--- src/rtl/dll_scheduler_if.sv ---
// DLL-side bus of dll_scheduler: operand issue towards the shared DLL unit and its tagged result.
// master = scheduler, slave = DLL discriminator/divider.
interface dll_scheduler_if #(
  parameter int unsigned CH_ID_WIDTH = 2,
  parameter int unsigned I2Q2_WIDTH  = 37,
  parameter int unsigned SHIFT_WIDTH = 10
);

  logic [CH_ID_WIDTH-1:0] dll_tag;
  logic [I2Q2_WIDTH-1:0]  dll_i2q2_early;
  logic [I2Q2_WIDTH-1:0]  dll_i2q2_late;
  logic                   dll_start;
  logic                   dll_result_ready;
  logic [CH_ID_WIDTH-1:0] dll_result_tag;
  logic                   dll_shift_direction;
  logic [SHIFT_WIDTH-1:0] dll_shift_amount;

  modport master (
    output dll_tag, dll_i2q2_early, dll_i2q2_late, dll_start,
    input  dll_result_ready, dll_result_tag, dll_shift_direction, dll_shift_amount
  );

  modport slave (
    input  dll_tag, dll_i2q2_early, dll_i2q2_late, dll_start,
    output dll_result_ready, dll_result_tag, dll_shift_direction, dll_shift_amount
  );

endinterface

--- src/rtl/dll_scheduler.sv ---
// Round-robin scheduler sharing one multi-cycle DLL unit among NUM_CH tracking channels.
// Optional WAIT watchdog with sticky timeout_err port: define DLL_SCHED_TIMEOUT_EN.
module dll_scheduler #(
  parameter int unsigned NUM_CH      = 4,
  parameter int unsigned CH_ID_WIDTH = 2,
  parameter int unsigned I2Q2_WIDTH  = 37,
  parameter int unsigned SHIFT_WIDTH = 10,
  parameter int unsigned TIMEOUT     = 1023
) (
  input  logic                         clk,
  input  logic                         global_reset,
  input  logic [NUM_CH-1:0]            req_valid,
  input  logic [NUM_CH*I2Q2_WIDTH-1:0] req_early,
  input  logic [NUM_CH*I2Q2_WIDTH-1:0] req_late,
  dll_scheduler_if.master              dll,
  output logic [NUM_CH-1:0]            resp_valid,
  output logic                         resp_shift_direction,
  output logic [SHIFT_WIDTH-1:0]       resp_shift_amount,
  output logic                         busy,
  output logic [NUM_CH-1:0]            overrun,
  output logic                         tag_err
`ifdef DLL_SCHED_TIMEOUT_EN
  ,
  output logic                         timeout_err
`endif
);

  localparam int unsigned IDX_W = (NUM_CH > 1) ? $clog2(NUM_CH) : 1;

  typedef enum logic [1:0] {
    S_IDLE  = 2'd0,
    S_ISSUE = 2'd1,
    S_WAIT  = 2'd2
  } state_t;

  state_t                state_q;
  state_t                state_d;
  logic [NUM_CH-1:0]     pending_q;
  logic [I2Q2_WIDTH-1:0] slot_early_q [NUM_CH];
  logic [I2Q2_WIDTH-1:0] slot_late_q  [NUM_CH];
  logic [IDX_W-1:0]      rr_ptr_q;

  logic                  grant_found;
  logic [IDX_W-1:0]      grant_sel;
  int unsigned           scan_idx;
  logic                  grant_en;
  logic                  result_hit;
  logic                  result_bad;
  logic                  timeout_hit;

  // Round-robin search: first pending channel at or after rr_ptr, wrapping.
  always_comb begin
    grant_found = 1'b0;
    grant_sel   = '0;
    scan_idx    = 0;
    for (int unsigned i = 0; i < NUM_CH; i++) begin
      scan_idx = 32'(rr_ptr_q) + i;
      if (scan_idx >= NUM_CH) scan_idx = scan_idx - NUM_CH;
      if (!grant_found && pending_q[scan_idx[IDX_W-1:0]]) begin
        grant_found = 1'b1;
        grant_sel   = scan_idx[IDX_W-1:0];
      end
    end
  end

`ifdef DLL_SCHED_TIMEOUT_EN
  localparam int unsigned CNT_W = $clog2(TIMEOUT + 1);

  logic [CNT_W-1:0] wait_cnt_q;

  // Counts WAIT cycles; cleared while in ISSUE so it starts at zero on WAIT entry.
  always_ff @(posedge clk or posedge global_reset) begin
    if (global_reset) begin
      wait_cnt_q  <= '0;
      timeout_err <= 1'b0;
    end else begin
      if (state_q == S_WAIT) wait_cnt_q <= wait_cnt_q + CNT_W'(1);
      else                   wait_cnt_q <= '0;
      if (timeout_hit) timeout_err <= 1'b1;
    end
  end
`else
  // TIMEOUT only matters when the watchdog is built in.
  logic unused_timeout;
  assign unused_timeout = ^TIMEOUT;
`endif

  always_ff @(posedge clk or posedge global_reset) begin
    if (global_reset) state_q <= S_IDLE;
    else              state_q <= state_d;
  end

  always_comb begin
    state_d = state_q;
    case (state_q)
      S_IDLE:  if (grant_found) state_d = S_ISSUE;
      S_ISSUE: state_d = S_WAIT;
      S_WAIT: begin
        if (result_hit)       state_d = S_IDLE;
        else if (timeout_hit) state_d = S_IDLE;
      end
      default: state_d = S_IDLE;
    endcase
  end

  // Decoded controls; a matching result wins over a same-cycle timeout.
  always_comb begin
    grant_en    = 1'b0;
    result_hit  = 1'b0;
    result_bad  = 1'b0;
    timeout_hit = 1'b0;
    if (state_q == S_IDLE && grant_found) grant_en = 1'b1;
    if (dll.dll_result_ready) begin
      if (state_q == S_WAIT && dll.dll_result_tag == dll.dll_tag) result_hit = 1'b1;
      else                                                         result_bad = 1'b1;
    end
`ifdef DLL_SCHED_TIMEOUT_EN
    if (state_q == S_WAIT && !result_hit && wait_cnt_q == CNT_W'(TIMEOUT - 1))
      timeout_hit = 1'b1;
`endif
  end

  // Per-channel capture; a granted slot hands its old data out while taking the new request.
  always_ff @(posedge clk or posedge global_reset) begin
    if (global_reset) begin
      pending_q <= '0;
      overrun   <= '0;
      for (int unsigned k = 0; k < NUM_CH; k++) begin
        slot_early_q[k] <= '0;
        slot_late_q[k]  <= '0;
      end
    end else begin
      for (int unsigned k = 0; k < NUM_CH; k++) begin
        if (req_valid[k]) begin
          slot_early_q[k] <= req_early[k*I2Q2_WIDTH +: I2Q2_WIDTH];
          slot_late_q[k]  <= req_late[k*I2Q2_WIDTH +: I2Q2_WIDTH];
          pending_q[k]    <= 1'b1;
          if (pending_q[k] && !(grant_en && grant_sel == IDX_W'(k))) overrun[k] <= 1'b1;
        end else if (grant_en && grant_sel == IDX_W'(k)) begin
          pending_q[k] <= 1'b0;
        end
      end
    end
  end

  // Issue side: operands and tag stay frozen from grant until the next grant.
  always_ff @(posedge clk or posedge global_reset) begin
    if (global_reset) begin
      rr_ptr_q           <= '0;
      dll.dll_start      <= 1'b0;
      dll.dll_tag        <= '0;
      dll.dll_i2q2_early <= '0;
      dll.dll_i2q2_late  <= '0;
    end else begin
      dll.dll_start <= grant_en;
      if (grant_en) begin
        dll.dll_tag        <= CH_ID_WIDTH'(grant_sel);
        dll.dll_i2q2_early <= slot_early_q[grant_sel];
        dll.dll_i2q2_late  <= slot_late_q[grant_sel];
        rr_ptr_q           <= (grant_sel == IDX_W'(NUM_CH - 1)) ? '0 : grant_sel + IDX_W'(1);
      end
    end
  end

  // Response side and status flags.
  always_ff @(posedge clk or posedge global_reset) begin
    if (global_reset) begin
      resp_valid           <= '0;
      resp_shift_direction <= 1'b0;
      resp_shift_amount    <= '0;
      busy                 <= 1'b0;
      tag_err              <= 1'b0;
    end else begin
      for (int unsigned k = 0; k < NUM_CH; k++)
        resp_valid[k] <= result_hit && (dll.dll_tag == CH_ID_WIDTH'(k));
      if (result_hit) begin
        resp_shift_direction <= dll.dll_shift_direction;
        resp_shift_amount    <= dll.dll_shift_amount;
      end
      busy <= (state_d != S_IDLE);
      if (result_bad) tag_err <= 1'b1;
    end
  end

endmodule

--- src/flat_wrapper.sv ---
// flat-port wrapper written by rule: the top's interface ports become plain ports
module dll_scheduler_flat 
#(
  parameter int unsigned NUM_CH      = 4,
  parameter int unsigned CH_ID_WIDTH = 2,
  parameter int unsigned I2Q2_WIDTH  = 37,
  parameter int unsigned SHIFT_WIDTH = 10,
  parameter int unsigned TIMEOUT     = 1023
)
  (clk, global_reset, req_valid, req_early, req_late, resp_valid, resp_shift_direction, resp_shift_amount, busy, overrun, tag_err, dll_dll_tag, dll_dll_i2q2_early, dll_dll_i2q2_late, dll_dll_start, dll_dll_result_ready, dll_dll_result_tag, dll_dll_shift_direction, dll_dll_shift_amount);
  dll_scheduler_if #(.CH_ID_WIDTH(CH_ID_WIDTH), .I2Q2_WIDTH(I2Q2_WIDTH), .SHIFT_WIDTH(SHIFT_WIDTH)) dll_i ();
  input  logic clk;
  input  logic global_reset;
  input  logic [NUM_CH-1:0] req_valid;
  input  logic [NUM_CH*I2Q2_WIDTH-1:0] req_early;
  input  logic [NUM_CH*I2Q2_WIDTH-1:0] req_late;
  output logic [NUM_CH-1:0] resp_valid;
  output logic resp_shift_direction;
  output logic [SHIFT_WIDTH-1:0] resp_shift_amount;
  output logic busy;
  output logic [NUM_CH-1:0] overrun;
  output logic tag_err;
  output wire logic [$bits(dll_i.dll_tag)-1:0] dll_dll_tag;
  output wire logic [$bits(dll_i.dll_i2q2_early)-1:0] dll_dll_i2q2_early;
  output wire logic [$bits(dll_i.dll_i2q2_late)-1:0] dll_dll_i2q2_late;
  output wire logic [$bits(dll_i.dll_start)-1:0] dll_dll_start;
  input wire logic [$bits(dll_i.dll_result_ready)-1:0] dll_dll_result_ready;
  input wire logic [$bits(dll_i.dll_result_tag)-1:0] dll_dll_result_tag;
  input wire logic [$bits(dll_i.dll_shift_direction)-1:0] dll_dll_shift_direction;
  input wire logic [$bits(dll_i.dll_shift_amount)-1:0] dll_dll_shift_amount;
  assign dll_dll_tag = dll_i.dll_tag;
  assign dll_dll_i2q2_early = dll_i.dll_i2q2_early;
  assign dll_dll_i2q2_late = dll_i.dll_i2q2_late;
  assign dll_dll_start = dll_i.dll_start;
  assign dll_i.dll_result_ready = dll_dll_result_ready;
  assign dll_i.dll_result_tag = dll_dll_result_tag;
  assign dll_i.dll_shift_direction = dll_dll_shift_direction;
  assign dll_i.dll_shift_amount = dll_dll_shift_amount;
  dll_scheduler #(.NUM_CH(NUM_CH), .CH_ID_WIDTH(CH_ID_WIDTH), .I2Q2_WIDTH(I2Q2_WIDTH), .SHIFT_WIDTH(SHIFT_WIDTH), .TIMEOUT(TIMEOUT)) u_core (.clk(clk), .global_reset(global_reset), .req_valid(req_valid), .req_early(req_early), .req_late(req_late), .dll(dll_i), .resp_valid(resp_valid), .resp_shift_direction(resp_shift_direction), .resp_shift_amount(resp_shift_amount), .busy(busy), .overrun(overrun), .tag_err(tag_err));
endmodule
--- config.mk ---
export PLATFORM = ihp-sg13g2
export DESIGN_NAME = dll_scheduler_flat
export DESIGN_NICKNAME = d
export VERILOG_FILES = /design/src/rtl/dll_scheduler_if.sv /design/src/rtl/dll_scheduler.sv /design/src/flat_wrapper.sv
export SDC_FILE = /design/constraint.sdc
export NUM_CORES = 1
export LEC_CHECK = 0
export ABC_AREA = 1
export BUFFER_PORTS_ARGS = -buffer_cell sg13g2_buf_4
export CORE_MARGIN = 20
export CORE_UTILIZATION = 55
export CTS_CLUSTER_SIZE = 6
export DETAILED_ROUTE_END_ITERATION = 12
export GPL_TIMING_DRIVEN = 0
export PLACE_DENSITY = 0.82
export SYNTH_ARGS = -nofsm -noshare
export SYNTH_HDL_FRONTEND = slang
export SYNTH_SLANG_ARGS = --single-unit
--- constraint.sdc ---
create_clock -name clk -period 11.1 [get_ports clk]
set_input_delay 2.22 -clock clk [delete_from_list [all_inputs] [get_ports clk]]
set_output_delay 2.22 -clock clk [all_outputs]
set_load 0.005 [all_outputs]
# Word level (Yosys, flattened, before mapping)
# Cells that the tools add are included.
[op_classes] n_addsub=8 order_cmp=9 eq_ne=9 muxes=43 bitwise=1 n_reduce_logical=36
[op_table] operator="binary-select mux 37 bit (select 2 bit)" count=2
[op_table] operator="two-way mux 37 bit" count=4
[op_table] operator="two-way mux 2 bit" count=11
[op_table] operator="two-way mux 1 bit" count=21
[op_table] operator="logical AND 1 bit" count=17
[op_table] operator="greater-or-equal comparator 3 bit (second input constant)" count=4
[op_table] operator="less-than comparator 2 x 3 -> 1 bit (second input constant)" count=4
[op_table] operator="equality test 2 bit (second input constant)" count=5
[op_table] operator="nonzero test 2 bit" count=5
[op_table] operator="binary-select mux 1 bit (select 2 bit)" count=4
[op_table] operator="AND reduction 2 bit" count=4
[op_table] operator="subtractor 2 x 1 -> 2 bit (second input constant)" count=4
[op_table] operator="zero test 1 bit" count=7
[op_table] operator="adder 2 x 2 -> 3 bit (second input constant)" count=2
[op_table] operator="equality test 2 x 1 -> 1 bit (second input constant)" count=3
[op_table] operator="zero test 2 bit" count=3
[op_table] operator="case mux 2 bit (3 select lines)" count=1
[op_table] operator="adder 2 x 1 -> 3 bit (second input constant)" count=1
[op_table] operator="greater-or-equal comparator 2 x 3 -> 1 bit (second input constant)" count=1
[op_table] operator="inverter 2 -> 3 bit" count=1
[op_table] operator="adder 2 x 1 -> 2 bit (second input constant)" count=1
[op_table] operator="equality test 2 bit" count=1
[totals] register_bits=402 in_bits=316 out_inout_bits=98 word_cells=133

# Longest topological paths before layout
# Gate-level depths: netlist (run 1).
[depth] ltp_word=20 depth_mapped=17 depth_no_buf=14

# Least setup slack after synthesis (run 1)
# No wires, ideal clock.
[synth_timing] path_kind="in2reg" from="input port dll_dll_result_tag[0]" to="register u_core.resp_shift_amount[0]" setup_ns=0.118 arrival_ns=3.004 required_ns=10.982 path_slack_ns=7.978 stages=6 n_path_buf=2 cell_sequence="xor2_1 > nor4_1 > nand2_1 > buf_1 > buf_1 > mux2_1"
[synth_via] elab_chain_cells=4
[synth_lines] element="start: declaration" line_no="flat_wrapper.sv:28" source="input wire logic [$bits(dll_i.dll_result_tag)-1:0] dll_dll_result_tag;"
[synth_lines] element="equality test 2 bit" line_no="dll_scheduler.sv:114" source="if (state_q == S_WAIT && dll.dll_result_tag == dll.dll_tag) result_hit = 1'b1;"
[synth_lines] element="logical AND 1 bit" line_no="dll_scheduler.sv:114"
[synth_lines] element="two-way mux 1 bit" line_no="dll_scheduler.sv:114"
[synth_lines] element="two-way mux 1 bit" line_no="dll_scheduler.sv:113" source="if (dll.dll_result_ready) begin"
[synth_lines] element="end signal: assignment" line_no="dll_scheduler.sv:178" source="resp_shift_amount <= dll.dll_shift_amount;"
[synth_lines] element="end: declaration" line_no="dll_scheduler.sv:18" source="output logic [SHIFT_WIDTH-1:0] resp_shift_amount,"
# Every way passes these cells.
# A chain may end at the register's enable or synchronous reset.

# Worst setup path in the final report (run 1)
[layout_timing] from="input port req_valid[3]" to="register u_core.slot_early_q[23] (netlist bit)"
[layout_lines] element="start: declaration" line_no="flat_wrapper.sv:14" source="input logic [NUM_CH-1:0] req_valid;"
[layout_lines] element="end signal: indexed assignment" line_no="dll_scheduler.sv:135" source="slot_early_q[k] <= req_early[k*I2Q2_WIDTH +: I2Q2_WIDTH];"
[layout_lines] element="end: declaration" line_no="dll_scheduler.sv:39" source="logic [I2Q2_WIDTH-1:0] slot_early_q [NUM_CH];"
# No word-level cell between the ends.

==> run metrics, run 1 <==
# DRC 0; # hold bufs at CTS 0; die height 286 um; global routing's busiest layer Metal2; number of antenna diodes 0; period utilization 30.3%; CP max stage cell buf_1; CP max stage delay 0.36 ns; vias per inst 6.57; n_taps 0; Metal3 Use GR 25.7%; vias in the first global route 15800; Hold WS 0.287 ns; Yosys top cell area share 58.9%; number of gates resized after cts 0; CTS tree done; All-Layer GR Usage 15.5%; Fin. Hold Viols 0; crit path launch type primary input; I/O Pins 414; DR WL/cell 42.8 um; largest net degree at the start of global routing 17; share of layout cells above drive strength 1 27.6%; ranking of synthesized cells by area dfrbpq_1 59%, mux2_1 15%, nand3_1 6.8%; Top cell by count, worst path buf_1; Setup TNS 0 ns; H-tree Lvls 4; post-route insts no fill 2301; GPL Wtd Cong 0.604; skew final 0.0102 ns; cell count after placement 2203; Die Wd 286 um; DRT iter0 DRCs 1047; Die Area 81900 um2; global-route wire length before repair 138000 um; grt total ovfl 0; Rows 64; NumNets Final 2605; dominant synthesized flop cell dfrbpq_1; register area share after synthesis 58.9%; CP required 11.38 ns; Final Max Slew Viols 0; RSZ-0062 raised after global routing no; critical path peak fanout 8; fin worst setup slack 7.73 ns; violated checks max-fanout violations; Syn Std Cell Area 33400 um2; Mean Syn Cell Area 20.6 um2; VDD IR-drop max 9250 uV; clock sinks 401; total power 6.77 mW; FF+latch count, synth 401; status finished, violations left; clock latency on the worst-skew pair 0.41 ns; number of nets still failing antenna checks after routing 0; Distinct cells, synth 30; Metal4 GRT Util 0.839%; Starting Density 56.1%; power density over the cells 151 nW/um2; post-route minimum period 3.37 ns; Area Growth Syn to Fin 34.8%; crit path capture type flip-flop; number of buffers and inverters on the critical path 5; synth warn 1; worst path arrival time 3.65 ns; CP Class in2reg; Max Cap Viol 0; worst slew pin tran 0.400 ns; Layout Utilization 75.6%; # fillers 2236; leading cell type in the layout, fill and taps excluded buf_4; CTS Buffer Depth 3; GRT Metal2 Usage 36.6%; max-fanout violation count 1; Slew Limit Headroom 84.0%; Synthesized Nets 1934; via count 15100; DRT Wirelength 98400 um; core outline area 59500 um2; final setup fails 0; Placed Area 40600 um2; most frequent cells in the layout 425 x buf_4, 401 x dfrbpq_1, 273 x mux2_1, 251 x nand3_1, 223 x buf_1; Max Freq 297 MHz; Final HPWL DP 77900 um; Min-Delay Path Class reg2reg; Worst path top cell family by delay buffers and inverters; cell taking the most area after synthesis dfrbpq_1; dpl ws 7.33 ns; final instance area 44900 um2; IO buf count 409; clock root buffer buf_8; Lkg Pwr 1380 nW; setup repair bufs after CTS 0; TritonCTS Buffers 84; Post-Syn Instances 1618; number of iterations in the first detailed-routing pass 5; critical path, cell by cell buf_1 > buf_1 > buf_1 > buf_1 > buf_1 > mux2_1; clock-pin slew on the worst setup and hold paths 0.02 ns; antenna violations before repair 0
[power by group]
group | internal (mW) | switching [mW]
Sequential | 2.31 | 0.111
Clock | 1.26 | 0.522
Combinational | 1.11 | 1.46
Total | 4.68 | 2.10
[state kept, by name, summed over array words and instances (netlist names)]
| register | flops |
|---|---|
| u_core.resp_shift_amount | 10 |
| u_core.state_q | 2 |
| u_core.rr_ptr_q | 2 |
| u_core.resp_valid | 4 |
| u_core.busy | 1 |
| u_core.tag_err | 1 |
| u_core.pending_q | 4 |
| u_core.overrun | 4 |
| u_core.slot_early_q | 148 |
| u_core.dll.dll_tag | 2 |
| u_core.dll.dll_i2q2_early | 37 |
| u_core.slot_late_q | 148 |
| u_core.dll.dll_i2q2_late | 37 |
| u_core.resp_shift_direction | 1 |
[worst register-to-register path: stages (launching register included)]
cell and delay (ns):
dfrbpq_1 0.21, buf_16 0.09, buf_1 0.24, xor2_1 0.26, nand2_2 0.10, nand2_2 0.08, nor2b_1 0.05, nand2_1 0.04
nand2_1 0.07, nand2_2 0.08, buf_8 0.10, buf_1 0.32, buf_16 0.17, buf_1 0.28, buf_8 0.17, buf_1 0.26
nand3_1 0.16, nand3_1 0.07, nor2b_1 0.05, nor2b_1 0.08
[per-layer routing]
layer | share of wire, % | wire (um)
Metal2 | 49 | 48000
Metal3 | 47 | 45900
Metal4 | 4.6 | 4480
Metal5 | 0.042 | 41
[cell type report]
| cell class | count | area (um2) | share of cell area [%] |
|---|---|---|---|
| Sequential cell | 401 | 19600 | 43.7 |
| Multi-Input combinational cell | 1055 | 12000 | 26.6 |
| Timing Repair Buffer | 585 | 7210 | 16.0 |
| Clock buffer | 97 | 4380 | 9.74 |
| Buffer | 114 | 1480 | 3.29 |
| Inverter | 48 | 276 | 0.614 |
| Clock inverter | 1 | 5.44 | 0.0121 |
[kinds of logic (layout without fill, tap and decap cells)]
logic type | count (synthesis) | count (layout) | synth area share, %
multiplexers | 273 | 273 | 14.9
AND/OR/NAND/NOR | 690 | 690 | 18.4
flip-flops | 401 | 401 | 58.9
buffers and inverters | 162 | 845 | 5.26
AO/OA/AOI/OAI | 88 | 88 | 2.44
XOR/XNOR | 4 | 4 | 0.174
[path summary, 6_finish.rpt]
check,depth (start not counted),from,slack [ns],endpoint
hold / removal,1,u_core.overrun[0],0.29,u_core.overrun[0]
max in group asynchronous,8,global_reset,7.77,u_core.resp_shift_amount[1]
hold reg to reg,1,u_core.overrun[0],0.29,u_core.overrun[0]
min in group asynchronous,4,global_reset,2.45,u_core.slot_late_q[120]
setup reg to reg,19,u_core.rr_ptr_q[0],8.10,u_core.dll.dll_i2q2_early[23]
setup / recovery,6,req_valid[3],7.73,u_core.slot_early_q[23]
[cells in the mapped netlist, types with 3 or more instances]
cell      instances
nand2b_1         78
mux2_1          273
a21o_1            4
nor3_1            7
nand3_1         251
xor2_1            3
inv_1            46
buf_4            16
buf_1            47
buf_2            25
nand2_2          11
nand2_1         103
buf_8            23
a21oi_1          45
nor2_1           57
nor2b_2          21
nor2b_1         130
dfrbpq_1        401
nor2_2           26
buf_16            3
o21ai_1          39
Note: power is estimated with default switching activity, not from simulation.
==> run 2: changes to the inputs <==
==> constraint.sdc (replaced) <==
create_clock -name clk -period 3.3 [get_ports clk]
set_input_delay 0.66 -clock clk [delete_from_list [all_inputs] [get_ports clk]]
set_output_delay 0.66 -clock clk [all_outputs]
set_load 0.005 [all_outputs]
==> run metrics, run 2 (synthesis results as in run 1) <==
crit path capture type flip-flop; sw frac 30.8%; Placed Area 40600 um2; CP max stage delay 0.35 ns; DRT iter0 DRCs 961; number of gates resized after cts 0; number of iterations in the first detailed-routing pass 5; critical path, cell by cell buf_16 > buf_1 > nor2_1 > nor3_1 > nor2_1 > a21oi_1 > nand2_1 > nand2_2 > buf_8 > buf_1 > buf_16 > buf_1 > buf_16 > buf_1 > nand3_1 > nand3_1 > nor2b_1 > nor2b_1; core outline area 59500 um2; final instance area 45000 um2; clock latency on the worst-skew pair 0.40 ns; CTS Buffer Depth 3; most frequent cells in the layout 425 x buf_4, 401 x dfrbpq_1, 273 x mux2_1, 251 x nand3_1, 223 x buf_1; H-tree Lvls 4; vias in the first global route 15600; Fin. Hold Viols 0; n_taps 0; DR WL/cell 42.6 um; critical path peak fanout 8; VDD IR-drop max 20500 uV; switching power 7.01 mW; CP Launch Point u_core.rr_ptr_q[0]; Max Cap Viol 0; # fillers 2250; CP max stage cell buf_1; Die Area 81900 um2; All-Layer GR Usage 15.4%; Final HPWL DP 77400 um; worst slew pin tran 0.424 ns; power share of the clock group 26.4%; Area Growth Syn to Fin 34.8%; number of antenna diodes 0; via count 14900; DRT Wirelength 97900 um; CP required 3.58 ns; share of layout cells above drive strength 1 27.6%; skew final 0.00853 ns; Slew Limit Headroom 83.1%; # hold bufs at CTS 0; Max Freq 319 MHz; Detail Route Metal4 WL 3930 um; Hold Path Stages 1; CTS tree done; Logic pwr share 37.8%; violated checks max-fanout violations; Metal2 wire length 48400 um; Hold Path Sink u_core.overrun[0]; Int Pwr 15.7 mW; Die Wd 286 um; RSZ-0062 raised after global routing no; worst flop-to-flop path startpoint u_core.rr_ptr_q[0]; RR Endpoint u_core.dll.dll_i2q2_early[10]; clock-pin slew on the worst setup and hold paths 0.02 ns; crit path launch type flip-flop; DR WL Metal3 45500 um; Min-Delay Path Class reg2reg; GPL Wtd Cong 0.604; period utilization 95.0%; Top cell by count, worst path buf_1; die height 286 um; leading cell type in the layout, fill and taps excluded buf_4; r2r setup slk 0.17 ns; IO buf count 409; # DRC 0; Setup TNS 0 ns; global-route wire length before repair 138000 um; Hold Path Origin u_core.overrun[0]; worst-case reg-to-reg path depth 18; Lkg Pwr 1380 nW; Starting Density 56.1%; Rows 64; clock root buffer buf_8; part of the power in registers 35.8%; NumNets Final 2605; power density over the cells 506 nW/um2; biggest regs u_core.slot_early_q (148), u_core.slot_late_q (148); CP Class reg2reg; largest net degree at the start of global routing 17; final setup fails 0; antenna violations before repair 0; Hold WS 0.283 ns; Final Max Slew Viols 0; I/O Pins 414; max-fanout violation count 1; status finished, violations left; grt total ovfl 0; setup repair bufs after CTS 0; number of nets still failing antenna checks after routing 0; clock sinks 401; TritonCTS Buffers 84; post-route minimum period 3.13 ns; vias per inst 6.49; worst path arrival time 3.42 ns
## run 2: changes by cell type in the layout (fill, tap and decap cells not counted)
cell and delta:
inv_4 +1, inv_1 -1
## run 2: area by class of cell
cell class                      count  area, um2  share of cell area [%]
Sequential cell                   401      19600                    43.7
Multi-Input combinational cell   1055      12000                    26.6
Timing Repair Buffer              585       7210                    16.0
Clock buffer                       97       4380                    9.74
Buffer                            114       1480                    3.29
Inverter                           48        281                   0.626
Clock inverter                      1       5.44                  0.0121
## run 2: worst max-delay path, delay by kind of cell (launching register included)
family	cells	cell delay, ns
AO/OA/AOI/OAI	1	0.10
buffers and inverters	8	1.71
flip-flops	1	0.21
AND/OR/NAND/NOR	9	0.99
## run 2: power by group through the flow
stage / Combinational (mW) / Sequential [mW] / Clock (mW)
finish: 8.61 / 8.14 / 6.00
detailed placement: 8.45 / 8.15 / 0
global placement: 7.57 / 8.18 / 0
floorplan: 4.78 / 8.07 / 0
global route: 9.19 / 8.19 / 6.16
CTS: 8.55 / 8.13 / 5.96
## run 2: worst max path at each step
| stage | to |
|---|---|
| floorplan | u_core.busy |
| CTS | u_core.dll.dll_i2q2_early[10] |
| finish | u_core.dll.dll_i2q2_early[10] |
| global route | u_core.dll.dll_i2q2_early[10] |
| global placement | u_core.slot_early_q[102] |
| detailed placement | u_core.dll.dll_i2q2_early[10] |
## run 2: metal layers
metal | share of wire [%] | GRT usage [%]
Metal5 | 0.066 | 0
Metal4 | 4.0 | 0.866
Metal3 | 46 | 25.4
Metal2 | 49 | 36.5
## run 2: per-stage QoR
stage / worst slack, ns / total power [mW] / instances / utilization, %
2_1_floorplan: 0.701 / 12.9 / 1618 / -
3_3_place_gp: -0.168 / 15.7 / 2027 / 66.1
3_5_place_dp: 0.230 / 16.6 / 2203 / 68.2
4_1_cts: 0.241 / 22.6 / 2301 / 75.6
5_1_grt: 0.00899 / 23.5 / 2301 / 75.6
6_report: 0.166 / 22.7 / 2301 / 75.6
